--- config.mk ---
export PLATFORM = ihp-sg13g2
export DESIGN_NAME = ccd_line_seq
export DESIGN_NICKNAME = d
export VERILOG_FILES = /design/src/rtl/ccd_line_seq.sv
export SDC_FILE = /design/constraint.sdc
export NUM_CORES = 1
export LEC_CHECK = 0
export BUFFER_PORTS_ARGS = -buffer_cell sg13g2_buf_4
export CORE_MARGIN = 20
export CORE_UTILIZATION = 50
export DETAILED_ROUTE_END_ITERATION = 6
export PLACE_DENSITY = 0.66
export REMOVE_ABC_BUFFERS = 1
export SLEW_MARGIN = 30
export SYNTH_ARGS = -nofsm -noshare
export SYNTH_HDL_FRONTEND = slang
export SYNTH_SLANG_ARGS = --single-unit
--- constraint.sdc ---
create_clock -name clk -period 2.4 [get_ports clk]
set_input_delay 0.12 -clock clk [delete_from_list [all_inputs] [get_ports clk]]
set_output_delay 0.12 -clock clk [all_outputs]
set_load 0.03 [all_outputs]
--- src/rtl/ccd_line_seq.sv ---
// CCD line sequencer: drives the SH/PH/RS/CP waveforms for one line readout
// and hands each active pixel to the ADC through an adc_req/adc_ack handshake.
module ccd_line_seq #(
    parameter int ELEM_1200 = 10776,
    parameter int ELEM_600  = 5338,
    parameter int DUMMY     = 64,
    parameter int SH_W      = 4,
    parameter int PH_W      = 2,
    parameter int ACK_TO    = 255,
    parameter int CNT_W     = 16
) (
    input  logic             clk,
    input  logic             rst_n,
    input  logic             start,
    input  logic             mode,
    input  logic             cp_mode,
    input  logic             abort,
    input  logic             adc_ack,
    output logic             SH,
    output logic             PH1A1,
    output logic             PH1A2,
    output logic             PH1B,
    output logic             PH2A1,
    output logic             PH2A2,
    output logic             PHC,
    output logic             RS,
    output logic             CP,
    output logic             adc_req,
    output logic [CNT_W-1:0] pix_idx,
    output logic             busy,
    output logic             line_done,
    output logic             err_timeout
);

    localparam int MAX_ELEM = (ELEM_1200 > ELEM_600) ? ELEM_1200 : ELEM_600;

    if ((64'd1 << CNT_W) <= 64'(DUMMY + MAX_ELEM)) begin : g_cnt_w_check
        $error("CNT_W too small for DUMMY + max element count");
    end
    if (ACK_TO < 1 || ACK_TO > 65535) begin : g_ack_to_check
        $error("ACK_TO out of range 1..65535");
    end

    localparam logic [CNT_W-1:0] DUMMY_C   = CNT_W'(DUMMY);
    localparam logic [CNT_W-1:0] LAST_1200 = CNT_W'(DUMMY + ELEM_1200 - 1);
    localparam logic [CNT_W-1:0] LAST_600  = CNT_W'(DUMMY + ELEM_600 - 1);

    typedef enum logic [2:0] {IDLE, SH_PULSE, PH1, PH2, SAMPLE, LINE_DONE} state_t;

    state_t           state_reg, state_next;
    logic [15:0]      sub_reg, sub_next;
    logic [15:0]      tmr_reg, tmr_next;
    logic [CNT_W-1:0] cnt_reg, cnt_next;
    logic [CNT_W-1:0] pix_reg, pix_next;
    logic             mode_l_reg, mode_l_next;
    logic             cp_l_reg, cp_l_next;
    logic             err_reg, err_next;

    logic sh_next, rs_next, cp_next, ph1_next, ph2_next, phc_next;
    logic req_next, busy_next, done_next;
    logic ph1_reg, ph2_reg;

    always_comb begin
        state_next  = state_reg;
        cnt_next    = cnt_reg;
        pix_next    = pix_reg;
        mode_l_next = mode_l_reg;
        cp_l_next   = cp_l_reg;
        err_next    = err_reg;
        case (state_reg)
            IDLE: begin
                if (start && !abort) begin
                    state_next  = SH_PULSE;
                    mode_l_next = mode;
                    cp_l_next   = cp_mode;
                    err_next    = 1'b0;
                    pix_next    = '0;
                    cnt_next    = '0;
                end
            end
            SH_PULSE: if (sub_reg == 16'(SH_W - 1)) state_next = PH1;
            PH1:      if (sub_reg == 16'(PH_W - 1)) state_next = PH2;
            PH2: begin
                if (sub_reg == 16'(PH_W - 1)) begin
                    if (cnt_reg < DUMMY_C) begin
                        cnt_next   = cnt_reg + 1'b1;
                        state_next = PH1;
                    end else begin
                        pix_next   = cnt_reg - DUMMY_C;
                        state_next = SAMPLE;
                    end
                end
            end
            SAMPLE: begin
                if (adc_ack) begin
                    cnt_next   = cnt_reg + 1'b1;
                    state_next = (cnt_reg == (mode_l_reg ? LAST_600 : LAST_1200)) ? LINE_DONE : PH1;
                end else if (tmr_reg == 16'(ACK_TO - 1)) begin
                    err_next   = 1'b1;
                    state_next = IDLE;
                end
            end
            LINE_DONE: state_next = IDLE;
            default:   state_next = IDLE;
        endcase
        if (state_reg != IDLE && abort) begin
            state_next = IDLE;
        end
        // Phase sub-counter restarts on every state change; ACK timer only runs in SAMPLE.
        sub_next = (state_next == state_reg) ? sub_reg + 16'd1 : 16'd0;
        tmr_next = (state_reg == SAMPLE) ? tmr_reg + 16'd1 : 16'd0;
    end

    // Output levels for the state being entered, so they line up with state_reg.
    always_comb begin
        sh_next   = 1'b0;
        rs_next   = 1'b0;
        cp_next   = 1'b0;
        ph1_next  = 1'b1;
        ph2_next  = 1'b0;
        phc_next  = mode;
        req_next  = 1'b0;
        busy_next = (state_next != IDLE);
        done_next = 1'b0;
        case (state_next)
            SH_PULSE: sh_next = 1'b1;
            PH1: begin
                rs_next  = 1'b1;
                phc_next = 1'b1;
                cp_next  = cp_l_next || (cnt_next == '0);
            end
            PH2, SAMPLE: begin
                phc_next = 1'b0;
                ph1_next = !mode_l_next;
                ph2_next = mode_l_next;
                req_next = (state_next == SAMPLE);
            end
            LINE_DONE: done_next = 1'b1;
            default: ;
        endcase
    end

    always_ff @(posedge clk) begin
        if (!rst_n) begin
            state_reg  <= IDLE;
            sub_reg    <= '0;
            tmr_reg    <= '0;
            cnt_reg    <= '0;
            pix_reg    <= '0;
            mode_l_reg <= 1'b0;
            cp_l_reg   <= 1'b0;
            err_reg    <= 1'b0;
            SH         <= 1'b0;
            RS         <= 1'b0;
            CP         <= 1'b0;
            ph1_reg    <= 1'b1;
            ph2_reg    <= 1'b0;
            PHC        <= mode;
            adc_req    <= 1'b0;
            busy       <= 1'b0;
            line_done  <= 1'b0;
        end else begin
            state_reg  <= state_next;
            sub_reg    <= sub_next;
            tmr_reg    <= tmr_next;
            cnt_reg    <= cnt_next;
            pix_reg    <= pix_next;
            mode_l_reg <= mode_l_next;
            cp_l_reg   <= cp_l_next;
            err_reg    <= err_next;
            SH         <= sh_next;
            RS         <= rs_next;
            CP         <= cp_next;
            ph1_reg    <= ph1_next;
            ph2_reg    <= ph2_next;
            PHC        <= phc_next;
            adc_req    <= req_next;
            busy       <= busy_next;
            line_done  <= done_next;
        end
    end

    assign PH1A1       = ph1_reg;
    assign PH1A2       = ph1_reg;
    assign PH1B        = ph1_reg;
    assign PH2A1       = ph2_reg;
    assign PH2A2       = ph2_reg;
    assign pix_idx     = pix_reg;
    assign err_timeout = err_reg;

endmodule

Word-level counts from Yosys, hierarchy flattened
Cells that the tools add are included.

Flip-flop bits (word level): 79. Input bits: 7. Output and inout bits: 29. Logic and storage cells: 92.

$add $sub $neg: 4. $lt $le $gt $ge: 1. Equal/unequal tests: 19. Mux-type cells: 33. Reductions and logical operators: 18.

Operators with widths (number): $mux 16 (7); $add 16x1->16 const B (3); $pmux 16 s3 (1); $pmux 16 s2 (1); $mux 3 (9); $eq 16x1->1 const B (1); $eq 16x14->1 (1); $eq 16x2->1 const B (1); $eq 16x8->1 const B (1); $logic_not 16->1 (1); $lt 16x7->1 const B (1); $sub 16x7->16 const B (1); $pmux 3 s5 (1); $mux 14 (1); $eq 3x2->1 const B (4); $mux 1 (11); $ne 2x2->1 const B (5); $eq 3x3->1 const B (3); $reduce_and 2->1 (4); $reduce_and 4->1 (2); $eq 3x1->1 const B (2); $reduce_bool 3->1 (2); $pmux 1 s2 (2); $reduce_bool 2->1 (2); 6 further kinds (8).

Logic depth before layout (Yosys ltp)
Gate-level depths: netlist (run 1).

Depth after elaboration: 10. Depth in mapped cells: 14. Gate-level depth less buffers: 8.

Least setup slack after synthesis (run 1)
Ideal clock, no wire load.

Kind: register to register. Start: reg sub_reg[6]. End: reg sub_reg[14]. Library setup time: 0.116 ns. Data arrival time: 1.629 ns. Data required time: 2.284 ns. Slack: 0.655 ns. Stages on the path, launching flop included: 12. Path buffers: 3. Clock period less this slack: 1.745 ns. Path through: dfrbpq_1 > or4_1 > or4_1 > o21ai_1 > and4_2 > a21o_1 > buf_4 > nand3_1 > a221oi_1 > buf_4 > buf_16 > and2_1.

Longest elaborated chain between the ends: 6. Elaborated cells between the ends (all ways): 10.

Ends and longest elaborated chain: start: declaration (RTL line 51) `logic [15:0] sub_reg, sub_next;`; start signal: assignment (RTL line 164) `sub_reg <= sub_next;`; $eq 16x1->1 or $eq 16x2->1 (tied branches) (RTL line 82, 84, 81); $mux 3 (on tied branches) (RTL line 84, 81, 82); $pmux 3 s5 (RTL line 70) `case (state_reg)`; $mux 3 (RTL line 106) `if (state_reg != IDLE && abort) begin`; $eq 3x3->1 (RTL line 110) `sub_next = (state_next == state_reg) ? sub_reg + 16'd1 : 16'd0;`; $reduce_and 2->1 (no source line).

Parallel ways exist; a longest one is shown, timed or not. A chain may end at the register's enable or synchronous reset.

Worst setup path in the final report (run 1)
Start: reg sub_reg[6]. End: reg sub_reg[9].

Same word-level chain as after synthesis.

==> results of run 1 <==
[metal layers]
layer   vias to the layer above  wire, µm  GRT usage, %
Metal2                     1631      7505         17.61
Metal4                        2       493        0.2410
Metal5                        -        24             0
Metal3                       90      6425         11.34
Metal1                     2047         -             -
[final timing paths]
path | start | to | cells after the start
worst min register to register | pix_idx[11] | pix_idx[11] | 2
worst min-delay path | cp_mode | cp_l_reg | 3
worst max-delay path | sub_reg[6] | sub_reg[9] | 9
worst max register to register | sub_reg[6] | sub_reg[9] | 9
[layout by cell type (no fill, tap or decap), drive strengths merged]
cell type,n
a21o,11
a21oi,41
a221oi,5
a22oi,11
and2,29
and3,2
and4,9
buf,85
dfrbpq,79
dlygate4sd3,2
inv,19
mux2,3
nand2,31
nand2b,6
nand3,20
nand3b,5
nand4,16
nor2,75
nor2b,13
nor3,26
nor4,12
o21ai,23
or2,8
or3,2
or4,6
tiehi,79
xnor2,19
xor2,16
[power groups by stage]
stage / Clock [mW] / Combinational, mW / Sequential, mW
after floorplan: 0 / 0.0969 / 1.84
after global placement: 0 / 0.161 / 1.84
after detailed placement: 0 / 0.162 / 1.84
after CTS: 0.872 / 0.165 / 1.82
after global routing: 0.924 / 0.185 / 1.82
final: 0.849 / 0.167 / 1.82
[kinds of logic (layout without fill, tap and decap cells)]
kind of cell	after synthesis	in the layout	synth area share [%]
mux	3	3	0.6568
flops	79	79	46.70
compound gates	91	91	11.09
xor+xnor	35	35	6.130
other cells	1	79	0.08757
buf+inv	70	106	6.721
simple gates	260	260	28.61
[synthesized netlist by cell type]
library cell,instances,area (µm²)
a21o_1,10,127.0
a21o_2,1,14.52
a21oi_1,40,362.9
a21oi_2,1,14.52
a221oi_1,5,72.58
a22oi_1,11,119.3
and2_1,28,254.0
and2_2,1,10.89
and3_1,2,25.40
and4_1,8,116.1
and4_2,1,16.33
buf_1,33,239.5
buf_16,1,45.36
buf_2,16,145.2
buf_4,2,29.03
dfrbpq_1,79,3870
inv_1,18,97.98
mux2_1,3,54.43
nand2_1,31,225.0
nand2b_1,6,54.43
nand3_1,20,181.4
nand3b_1,5,63.50
nand4_1,16,174.2
nor2_1,74,537.1
nor2_2,1,10.89
nor2b_1,13,117.9
nor3_1,26,235.9
nor4_1,9,97.98
nor4_2,3,65.32
o21ai_1,23,208.7
or2_1,8,72.58
or3_1,2,25.40
or4_1,6,87.09
tiehi,1,7.258
xnor2_1,19,275.8
xor2_1,16,232.2
[stage by stage]
| stage | setup slack (ns) | cell area (µm²) | std cells | power (mW) |
|---|---|---|---|---|
| after global routing | 0.1728 | 9576 | 653 | 2.927 |
| after detailed placement | 0.3615 | 9146 | 633 | 1.998 |
| after CTS | 0.3525 | 9576 | 653 | 2.854 |
| after global placement | 0.4036 | 9146 | 633 | 1.997 |
| final | 0.3468 | 9576 | 653 | 2.833 |
| after floorplan | 0.3880 | 8395 | 565 | 1.939 |
[worst min-delay path: stages]
cell     delay, ns
buf_4         0.06
a21oi_1       0.09
nor2_1        0.04
[cell type report]
type                    count  area (µm²)
multi-input cells         389        3854
inverters                  18       97.98
clock inverters             1       5.443
tie cells                  79       573.4
repair buffers             70       783.8
clock buffers              17       391.9
fillers                   880        6410
flip-flops and latches     79        3870
[timing repair]
| item | CTS | global route |
|---|---|---|
| resized for setup | 0 | 0 |
| hold buffers | 2 | 0 |
| hold endpoints to repair | 5 | 0 |
| setup buffers | 0 | 0 |
==> run_summary.xml, run 1 <==
<?xml version="1.0" encoding="UTF-8"?>
<metrics>
  <group name="global_routing">
    <metric name="first_global_vias" unit="">3831</metric>
    <metric name="grt_antenna_before_repair" unit="">0</metric>
    <metric name="grt-ovfl-total" unit="">0</metric>
    <metric name="grt_max_degree" unit="">17</metric>
    <metric name="grt_first_pass_wirelength" unit="µm">23460</metric>
    <metric name="gr-usage-all-layers" unit="%">7.106</metric>
  </group>
  <group name="routing">
    <metric name="routed_via_density" unit="">5.773</metric>
    <metric name="route.vias.total" unit="">3770</metric>
    <metric name="wl_per_cell" unit="µm">22.13</metric>
    <metric name="remaining_drc_errors" unit="">0</metric>
    <metric name="drtIter0Drc" unit="">161</metric>
    <metric name="drt_first_pass_iters" unit="">4</metric>
    <metric name="postRouteWirelength" unit="µm">14450</metric>
    <metric name="number_of_nets_with_antenna_violations_after_routing" unit="">0</metric>
  </group>
  <group name="floorplan">
    <metric name="horiz_die_dim" unit="µm">168.8</metric>
    <metric name="n_tap_cell" unit="">0</metric>
    <metric name="top_level_ports" unit="">36</metric>
    <metric name="dieHeight" unit="µm">168.8</metric>
    <metric name="floorplan.initialDensity" unit="%">51.84</metric>
    <metric name="core_area" unit="mm²">0.01599</metric>
    <metric name="die-area" unit="mm²">0.02848</metric>
    <metric name="rows" unit="">33</metric>
  </group>
  <group name="sta">
    <metric name="timing.final.crit_period" unit="ns">2.053</metric>
    <metric name="final.hold.worst_slack" unit="ns">0.005246</metric>
    <metric name="tns" unit="ns">0</metric>
    <metric name="relative_max_transition_margin" unit="%">80.46</metric>
    <metric name="clock-skew-final" unit="ns">0.007166</metric>
    <metric name="post-route-period-util" unit="%">85.55</metric>
    <metric name="tightestPinTransition" unit="ns">0.4899</metric>
    <metric name="report.final.slew_viol_count" unit="">0</metric>
    <metric name="report.final.setup_viol" unit="">0</metric>
    <metric name="pins_over_their_fanout_limit" unit="">1</metric>
    <metric name="timing.fmax" unit="GHz">0.4870</metric>
    <metric name="rsz0062_at_grt" unit="">false</metric>
    <metric name="report.final.hold_viol_count" unit="">0</metric>
  </group>
  <group name="run_status">
    <metric name="violations" unit="">fanout limit</metric>
    <metric name="outcome" unit="">finished with violations</metric>
  </group>
  <group name="yosys">
    <metric name="syn-instance-count" unit="">539</metric>
    <metric name="synth_seq_cells" unit="">79</metric>
    <metric name="synthDistinctLibCells" unit="">36</metric>
    <metric name="synth_seq_area_share" unit="%">46.70</metric>
    <metric name="synth.cell_area" unit="mm²">0.008288</metric>
    <metric name="syn_area_per_cell" unit="µm²">15.38</metric>
    <metric name="synthesis.yosys.warnings" unit="">1</metric>
  </group>
  <group name="pwr">
    <metric name="power_leakage" unit="nW">439.5</metric>
    <metric name="power_frac_seq" unit="%">64.2</metric>
    <metric name="ir_drop" unit="µV">4064</metric>
    <metric name="p_switching" unit="mW">0.4645</metric>
    <metric name="internal_power" unit="mW">2.368</metric>
    <metric name="pwr-share-clk" unit="%">30.0</metric>
    <metric name="sw_frac_of_total" unit="%">16.40</metric>
    <metric name="power_density" unit="mW/mm²">295.8</metric>
    <metric name="comb_power_share" unit="%">5.9</metric>
  </group>
  <group name="critical_path">
    <metric name="critical_path.max_stage_delay" unit="ns">0.27</metric>
    <metric name="cp_data_arrival_time" unit="ns">2.27</metric>
    <metric name="critical_path_required" unit="ns">2.62</metric>
    <metric name="critical-path-top-delay-family" unit="">simple AND/OR/NAND/NOR gates</metric>
    <metric name="crit_fanout" unit="">8</metric>
    <metric name="start_kind" unit="">register</metric>
    <metric name="worst-setup-path-type" unit="">reg -&gt; reg</metric>
    <metric name="setup.reg_to_reg.worst_slack" unit="ns">0.35</metric>
    <metric name="worstPathBufferInverterCount" unit="">1</metric>
    <metric name="crit_path_capture_type" unit="">register</metric>
    <metric name="crit_path_cell_trace" unit="">or4_1, nor4_2, nand3b_1, a221oi_1, a21o_2, nand3_1, a221oi_1, buf_1, and2_1</metric>
    <metric name="worst_path_max_delay_cell" unit="">a221oi_1</metric>
    <metric name="path_common_cell" unit="">a221oi_1</metric>
  </group>
  <group name="final_layout">
    <metric name="insertedDiodeCount" unit="">0</metric>
    <metric name="utilization" unit="%">59.90</metric>
    <metric name="nNetsFinal" unit="">661</metric>
    <metric name="drive_above_1_share" unit="%">9.495</metric>
    <metric name="area.growth.synth_to_final" unit="%">15.54</metric>
  </group>
  <group name="clock_network">
    <metric name="clk_transition_reported_paths" unit="ns">0.03</metric>
    <metric name="clock_tree_from_tritoncts" unit="">built</metric>
    <metric name="numCtsBuffers" unit="">17</metric>
    <metric name="clkLatencyLatePin" unit="ns">0.34</metric>
    <metric name="htree_levels" unit="">4</metric>
    <metric name="cts.path.max_buffers" unit="">2</metric>
    <metric name="tritoncts_sink_count" unit="">79</metric>
    <metric name="clock-root-buffer" unit="">buf_4</metric>
  </group>
  <group name="flow_run">
    <metric name="maxCapViolCount" unit="">0</metric>
  </group>
  <group name="min_path">
    <metric name="timing.hold.worst.class" unit="">in -&gt; reg</metric>
  </group>
  <group name="placed_design">
    <metric name="place.detailed.hpwl" unit="µm">11250</metric>
    <metric name="placement.io_buffers" unit="">35</metric>
    <metric name="gp_congestion" unit="">0.5040</metric>
  </group>
</metrics>
Power figures use the tool's default switching activity.
==> run 2, diff against run 1 <==
--- a/config.mk
+++ b/config.mk
@@ -10,6 +10,7 @@
 export CORE_UTILIZATION = 50
 export DETAILED_ROUTE_END_ITERATION = 6
 export PLACE_DENSITY = 0.66
+export RECOVER_POWER = 25
 export REMOVE_ABC_BUFFERS = 1
 export SLEW_MARGIN = 30
 export SYNTH_ARGS = -nofsm -noshare
==> run 2 against run 1 <==
- the run still ends with fanout limit unresolved
- non-clock buffer count is the same
- fmax shrank 0.23%
- worst setup slack lost 0.0046 ns
- critical path type unchanged
- core utilization shrank 1.2 points
==> run_summary.xml, run 2 (synthesized netlist as in run 1, its figures left out) <==
<?xml version="1.0" encoding="UTF-8"?>
<metrics>
  <group name="min_path">
    <metric name="timing.hold.worst.class" unit="">in -&gt; reg</metric>
    <metric name="hold_path.startpoint" unit="">cp_mode</metric>
    <metric name="holdPathEnd" unit="">cp_l_reg</metric>
    <metric name="worst_hold_path.num_cells" unit="">3</metric>
  </group>
  <group name="critical_path">
    <metric name="crit_fanout" unit="">8</metric>
    <metric name="reg2reg_to" unit="">sub_reg[11]</metric>
    <metric name="setup.reg_to_reg.worst_slack" unit="ns">0.34</metric>
    <metric name="crit_path_capture_type" unit="">register</metric>
    <metric name="start_kind" unit="">register</metric>
    <metric name="critical_path_required" unit="ns">2.62</metric>
    <metric name="cp_data_arrival_time" unit="ns">2.28</metric>
    <metric name="worst-setup-path-type" unit="">reg -&gt; reg</metric>
    <metric name="crit-reg2reg-launch" unit="">sub_reg[6]</metric>
    <metric name="worst-r2r-cell-count" unit="">9</metric>
  </group>
  <group name="global_routing">
    <metric name="first_global_vias" unit="">3831</metric>
    <metric name="grt_antenna_before_repair" unit="">0</metric>
    <metric name="gr-usage-all-layers" unit="%">7.106</metric>
    <metric name="grt_first_pass_wirelength" unit="µm">23460</metric>
    <metric name="grt-ovfl-total" unit="">0</metric>
    <metric name="grt_max_degree" unit="">17</metric>
  </group>
  <group name="clock_network">
    <metric name="cts.repair_timing.setup_buffer_count" unit="">0</metric>
    <metric name="clkLatencyLatePin" unit="ns">0.34</metric>
    <metric name="cts.path.max_buffers" unit="">2</metric>
    <metric name="clk_transition_reported_paths" unit="ns">0.04</metric>
    <metric name="htree_levels" unit="">4</metric>
    <metric name="cts_resized" unit="">0</metric>
    <metric name="numCtsBuffers" unit="">17</metric>
    <metric name="clock_tree_from_tritoncts" unit="">built</metric>
    <metric name="holdBufCountCts" unit="">2</metric>
    <metric name="tritoncts_sink_count" unit="">79</metric>
    <metric name="clock-root-buffer" unit="">buf_4</metric>
  </group>
  <group name="final_layout">
    <metric name="final-seq-area" unit="mm²">0.003870</metric>
    <metric name="fill_cell_count" unit="">901</metric>
    <metric name="commonest_cells_after_routing_fill_and_taps_aside" unit="">dfrbpq_1 (79), tiehi (79), nor2_1 (74)</metric>
    <metric name="insertedDiodeCount" unit="">0</metric>
    <metric name="area.growth.synth_to_final" unit="%">13.18</metric>
    <metric name="utilization" unit="%">58.68</metric>
    <metric name="drive_above_1_share" unit="%">5.360</metric>
    <metric name="nNetsFinal" unit="">661</metric>
    <metric name="multi_input_area" unit="mm²">0.003854</metric>
    <metric name="finished_cell_area" unit="mm²">0.009380</metric>
  </group>
  <group name="routing">
    <metric name="routed_via_density" unit="">5.773</metric>
    <metric name="wl_metal2" unit="µm">7470</metric>
    <metric name="wl_per_cell" unit="µm">22.15</metric>
    <metric name="route.vias.total" unit="">3770</metric>
    <metric name="drt_first_pass_iters" unit="">4</metric>
    <metric name="number_of_nets_with_antenna_violations_after_routing" unit="">0</metric>
    <metric name="remaining_drc_errors" unit="">0</metric>
    <metric name="wl_metal4" unit="µm">490</metric>
    <metric name="drtIter0Drc" unit="">141</metric>
    <metric name="postRouteWirelength" unit="µm">14460</metric>
    <metric name="dr_wl_metal3" unit="µm">6500</metric>
  </group>
  <group name="sta">
    <metric name="report.final.setup_viol" unit="">0</metric>
    <metric name="post-route-period-util" unit="%">85.74</metric>
    <metric name="tns" unit="ns">0</metric>
    <metric name="timing.fmax" unit="GHz">0.4859</metric>
    <metric name="clock-skew-final" unit="ns">0.006974</metric>
    <metric name="report.final.hold_viol_count" unit="">0</metric>
    <metric name="tightestPinTransition" unit="ns">0.4843</metric>
    <metric name="pins_over_their_fanout_limit" unit="">1</metric>
    <metric name="relative_max_transition_margin" unit="%">80.69</metric>
    <metric name="report.final.slew_viol_count" unit="">0</metric>
    <metric name="timing.final.crit_period" unit="ns">2.058</metric>
    <metric name="rsz0062_at_grt" unit="">false</metric>
  </group>
  <group name="floorplan">
    <metric name="horiz_die_dim" unit="µm">168.8</metric>
    <metric name="die-area" unit="mm²">0.02848</metric>
    <metric name="rows" unit="">33</metric>
    <metric name="n_tap_cell" unit="">0</metric>
    <metric name="top_level_ports" unit="">36</metric>
    <metric name="floorplan.initialDensity" unit="%">51.84</metric>
    <metric name="core_area" unit="mm²">0.01599</metric>
    <metric name="dieHeight" unit="µm">168.8</metric>
  </group>
  <group name="run_status">
    <metric name="violations" unit="">fanout limit</metric>
    <metric name="outcome" unit="">finished with violations</metric>
  </group>
  <group name="flow_run">
    <metric name="maxCapViolCount" unit="">0</metric>
  </group>
  <group name="pwr">
    <metric name="ir_drop" unit="µV">4063</metric>
    <metric name="power_density" unit="mW/mm²">301.4</metric>
    <metric name="power_leakage" unit="nW">443.9</metric>
  </group>
  <group name="placed_design">
    <metric name="place.detailed.hpwl" unit="µm">11250</metric>
    <metric name="placement.cell_area" unit="mm²">0.009146</metric>
    <metric name="placement.io_buffers" unit="">35</metric>
    <metric name="gp_congestion" unit="">0.5040</metric>
  </group>
</metrics>
run 2: cell types whose count changed in the layout (fill, tap and decap cells not counted):
| cell | change |
|---|---|
| buf_1 | +27 |
| buf_4 | -27 |
run 2: worst max-delay path, cell delays in order (launching register included):
cell	delay [ns]
dfrbpq_1	0.21
or4_1	0.24
nor4_2	0.21
nand3b_1	0.19
a221oi_1	0.27
a21o_2	0.18
nand3_1	0.08
a221oi_1	0.24
buf_1	0.21
and2_1	0.12
run 2: metrics by stage:
stage / hold WS [ns] / setup slack [ns] / instances / power [mW]
2_1_floorplan: 0.2065 / 0.3880 / 565 / 1.939
3_3_place_gp: 0.2865 / 0.4036 / 633 / 1.997
3_5_place_dp: 0.2905 / 0.3615 / 633 / 1.998
4_1_cts: 0.002252 / 0.3525 / 653 / 2.854
5_1_grt: 0.006370 / 0.1728 / 653 / 2.921
6_report: 0.006554 / 0.3421 / 653 / 2.827
run 2: routing by layer:
| metal | part of all wire, % | vias up | GRT usage (%) |
|---|---|---|---|
| Metal1 | - | 2046 | - |
| Metal2 | 52 | 1643 | 17.61 |
| Metal3 | 45 | 81 | 11.34 |
| Metal4 | 3.4 | 0 | 0.2410 |
| Metal5 | 0 | - | 0 |
run 2: final cells by class:
class / count / share of cell area [%]
Clock buffer: 17 / 4.178
Clock inverter: 1 / 0.05803
Inverter: 18 / 1.044
Multi-Input combinational cell: 389 / 41.08
Sequential cell: 79 / 41.26
Tie cell: 79 / 6.112
Timing Repair Buffer: 70 / 6.267
run 2: worst max path at each step:
stage | from | endpoint
2_1_floorplan | state_reg[0] | sub_reg[0]
3_3_place_gp | sub_reg[6] | sub_reg[15]
3_5_place_dp | sub_reg[6] | sub_reg[9]
4_1_cts | sub_reg[6] | sub_reg[9]
5_1_grt | sub_reg[6] | sub_reg[9]
6_report | sub_reg[6] | sub_reg[11]
run 2: report_power, final:
group          total, mW  switching [mW]  internal (mW)
sequential          1.82          0.0119           1.81
combinational      0.161           0.107         0.0538
clock              0.849           0.345          0.503
==> run 3, diff against run 2 <==
--- a/config.mk
+++ b/config.mk
@@ -9,7 +9,7 @@
 export CORE_MARGIN = 20
 export CORE_UTILIZATION = 50
 export DETAILED_ROUTE_END_ITERATION = 6
-export PLACE_DENSITY = 0.66
+export PLACE_DENSITY = 0.69
 export RECOVER_POWER = 25
 export REMOVE_ABC_BUFFERS = 1
 export SLEW_MARGIN = 30
==> constraint.sdc (replaced) <==
create_clock -name clk -period 1.75 [get_ports clk]
set_input_delay 0.0875 -clock clk [delete_from_list [all_inputs] [get_ports clk]]
set_output_delay 0.0875 -clock clk [all_outputs]
set_load 0.03 [all_outputs]
==> run 3 against run 2 <==
- the flow finishes with violations (fanout limit, setup timing)
- sequential power up 37%
- non-clock buffer count up 73
- die area unchanged
- critical path type unchanged
- via count up 9.9%
- global-route usage up 0.47 points
- critical endpoint is now sub_reg[15]
- cell count up 11%
- clock skew up 0.0023 ns
- count of clock-buffer cells in the layout unchanged
- power up 39%
- core utilization up 4.2 points
- worst setup slack worse by 0.44 ns
- wire length up 9.3%
==> run_summary.xml, run 3 (synthesized netlist as in run 1, its figures left out) <==
<?xml version="1.0" encoding="UTF-8"?>
<metrics>
  <group name="floorplan">
    <metric name="floorplan.initialDensity" unit="%">51.84</metric>
    <metric name="dieHeight" unit="µm">168.8</metric>
    <metric name="rows" unit="">33</metric>
    <metric name="n_tap_cell" unit="">0</metric>
    <metric name="die-area" unit="mm²">0.02848</metric>
    <metric name="horiz_die_dim" unit="µm">168.8</metric>
    <metric name="top_level_ports" unit="">36</metric>
    <metric name="core_area" unit="mm²">0.01599</metric>
  </group>
  <group name="sta">
    <metric name="report.final.hold_viol_count" unit="">0</metric>
    <metric name="relative_max_transition_margin" unit="%">85.78</metric>
    <metric name="final.setup.worst_slack" unit="ns">-0.09330</metric>
    <metric name="post-route-period-util" unit="%">105.3</metric>
    <metric name="report.final.slew_viol_count" unit="">0</metric>
    <metric name="timing.fmax" unit="GHz">0.5425</metric>
    <metric name="final.hold.worst_slack" unit="ns">0.1341</metric>
    <metric name="rsz0062_at_grt" unit="">true</metric>
    <metric name="tightestPinTransition" unit="ns">0.3564</metric>
    <metric name="report.final.setup_viol" unit="">18</metric>
    <metric name="clock-skew-final" unit="ns">0.009259</metric>
    <metric name="pins_over_their_fanout_limit" unit="">1</metric>
    <metric name="timing.final.crit_period" unit="ns">1.843</metric>
  </group>
  <group name="routing">
    <metric name="wl_metal2" unit="µm">8482</metric>
    <metric name="remaining_drc_errors" unit="">0</metric>
    <metric name="dr_wl_metal3" unit="µm">6541</metric>
    <metric name="routed_via_density" unit="">5.705</metric>
    <metric name="postRouteWirelength" unit="µm">15800</metric>
    <metric name="route.vias.total" unit="">4142</metric>
    <metric name="drtIter0Drc" unit="">283</metric>
    <metric name="wl_per_cell" unit="µm">21.76</metric>
    <metric name="drt_first_pass_iters" unit="">4</metric>
    <metric name="number_of_nets_with_antenna_violations_after_routing" unit="">0</metric>
    <metric name="wl_metal4" unit="µm">773</metric>
    <metric name="maxUsedRoutingLayer" unit="">Metal5</metric>
  </group>
  <group name="critical_path">
    <metric name="crit-reg2reg-launch" unit="">sub_reg[6]</metric>
    <metric name="start_kind" unit="">register</metric>
    <metric name="crit_fanout" unit="">8</metric>
    <metric name="crit_path_capture_type" unit="">register</metric>
    <metric name="setup.worst_path.start" unit="">sub_reg[6]</metric>
    <metric name="path_common_cell" unit="">a221oi_1</metric>
    <metric name="crit_path_cell_trace" unit="">or4_1, buf_1, nor4_2, nand3b_1, a221oi_1, a21o_2, nand3_1, a221oi_1, buf_2, buf_8, and2_1</metric>
    <metric name="worstPathBufferInverterCount" unit="">3</metric>
    <metric name="critical-path-top-delay-family" unit="">simple AND/OR/NAND/NOR gates</metric>
    <metric name="worst_path_max_delay_cell" unit="">or4_1</metric>
    <metric name="critical_path.max_stage_delay" unit="ns">0.22</metric>
    <metric name="cp_data_arrival_time" unit="ns">2.07</metric>
    <metric name="worst-setup-path-type" unit="">reg -&gt; reg</metric>
    <metric name="critical_path_required" unit="ns">1.97</metric>
  </group>
  <group name="pwr">
    <metric name="p_switching" unit="mW">0.6610</metric>
    <metric name="ir_drop" unit="µV">4206</metric>
    <metric name="power_frac_seq" unit="%">63.1</metric>
    <metric name="power_leakage" unit="nW">417.4</metric>
    <metric name="comb_power_share" unit="%">7.2</metric>
    <metric name="sw_frac_of_total" unit="%">16.78</metric>
    <metric name="power_density" unit="mW/mm²">391.8</metric>
    <metric name="pwr-share-clk" unit="%">29.7</metric>
    <metric name="internal_power" unit="mW">3.277</metric>
  </group>
  <group name="clock_network">
    <metric name="clock-root-buffer" unit="">buf_4</metric>
    <metric name="clock_tree_from_tritoncts" unit="">built</metric>
    <metric name="htree_levels" unit="">4</metric>
    <metric name="clkLatencyLatePin" unit="ns">0.34</metric>
    <metric name="tritoncts_sink_count" unit="">79</metric>
    <metric name="numCtsBuffers" unit="">17</metric>
    <metric name="cts.path.max_buffers" unit="">2</metric>
    <metric name="clk_transition_reported_paths" unit="ns">0.04</metric>
  </group>
  <group name="final_layout">
    <metric name="drive_above_1_share" unit="%">8.678</metric>
    <metric name="commonest_cells_after_routing_fill_and_taps_aside" unit="">buf_1 (114), tiehi (79), dfrbpq_1 (76)</metric>
    <metric name="fill_cell_count" unit="">847</metric>
    <metric name="area.growth.synth_to_final" unit="%">21.30</metric>
    <metric name="instances_no_fill" unit="">726</metric>
    <metric name="insertedDiodeCount" unit="">0</metric>
    <metric name="layout_commonest_cell" unit="">buf_1</metric>
    <metric name="multi_input_area" unit="mm²">0.003912</metric>
    <metric name="final-seq-area" unit="mm²">0.003876</metric>
    <metric name="nNetsFinal" unit="">734</metric>
  </group>
  <group name="global_routing">
    <metric name="gr-usage-all-layers" unit="%">7.577</metric>
    <metric name="first_global_vias" unit="">4123</metric>
    <metric name="grt_first_pass_wirelength" unit="µm">24860</metric>
    <metric name="grt_max_degree" unit="">17</metric>
    <metric name="grt-ovfl-total" unit="">0</metric>
    <metric name="grt_antenna_before_repair" unit="">0</metric>
  </group>
  <group name="flow_run">
    <metric name="maxCapViolCount" unit="">0</metric>
  </group>
  <group name="placed_design">
    <metric name="placed_instance_count" unit="">684</metric>
    <metric name="place.detailed.hpwl" unit="µm">11820</metric>
    <metric name="detailedPlace.worstSlack" unit="ns">-0.03160</metric>
    <metric name="gp_congestion" unit="">0.5044</metric>
    <metric name="placement.io_buffers" unit="">35</metric>
  </group>
  <group name="run_status">
    <metric name="outcome" unit="">finished with violations</metric>
    <metric name="violations" unit="">fanout limit, setup timing</metric>
  </group>
  <group name="min_path">
    <metric name="timing.hold.worst.class" unit="">in -&gt; reg</metric>
    <metric name="hold_path.startpoint" unit="">abort</metric>
  </group>
</metrics>
run 3: changes by cell type in the layout (fill, tap and decap cells not counted), moves of 2 or more:
| cell | previous run | this run |
|---|---|---|
| buf_1 | 58 | 114 |
| buf_2 | 2 | 12 |
| buf_4 | 9 | 14 |
| a21oi_1 | 40 | 37 |
| a21oi_2 | 1 | 4 |
| dfrbpq_1 | 79 | 76 |
| dfrbpq_2 | 0 | 3 |
| nor3_1 | 26 | 24 |
| nor3_2 | 0 | 2 |
| nor4_1 | 9 | 7 |
| nor4_2 | 3 | 5 |
run 3: per-layer routing:
metal   global-route usage [%]  vias to the layer above
Metal5                       0                        -
Metal3                   11.49                      146
Metal2                   19.58                     1796
Metal4                  0.2410                        2
Metal1                       -                     2198
run 3: final timing paths:
| check | endpoint | slack (ns) | cells after the start |
|---|---|---|---|
| hold reg to reg | pix_idx[11] | 0.29 | 2 |
| hold / removal | PHC | 0.13 | 5 |
| setup / recovery | sub_reg[15] | -0.09 | 11 |
| setup reg to reg | sub_reg[15] | -0.09 | 11 |
run 3: tightest hold or removal path: stages:
cell and delay [ns]:
buf_4 0.06, inv_1 0.04, a21oi_2 0.06, nor2_1 0.10
a21oi_2 0.09
run 3: per-stage QoR:
| step | util, % | area [µm²] | setup TNS, ns | total power, mW |
|---|---|---|---|---|
| 6_report | 62.89 | 10050 | -1.224 | 3.939 |
| 3_5_place_dp | 59.65 | 9536 | -0.2005 | 2.774 |
| 4_1_cts | 63.11 | 10090 | 0 | 3.953 |
| 3_3_place_gp | 59.65 | 9536 | 0 | 2.768 |
| 5_1_grt | 62.89 | 10050 | -2.980 | 4.053 |
| 2_1_floorplan | - | 8395 | -4.081 | 2.659 |
run 3: layout make-up:
cell class	instances	area share, %
repair buffers	143	11.91
tie cells	79	5.703
clock buffers	17	3.898
flip-flops and latches	79	38.55
clock inverters	1	0.05414
inverters	18	0.9746
multi-input cells	389	38.91
run 3: power groups by stage:
stage	Combinational [mW]	Clock, mW	Sequential (mW)
after CTS	0.272	1.19	2.49
after global routing	0.310	1.26	2.49
after detailed placement	0.260	0	2.51
after floorplan	0.133	0	2.53
after global placement	0.255	0	2.51
final	0.283	1.17	2.49
run 3: repair_timing:
action                     in CTS  in global routing
pin swaps                       8                 14
setup endpoints to repair      13                 19
cloned                          0                  0
resized for setup               6                 13
hold endpoints to repair       13                  0
hold buffers                    3                  0
setup buffers                  12                 11
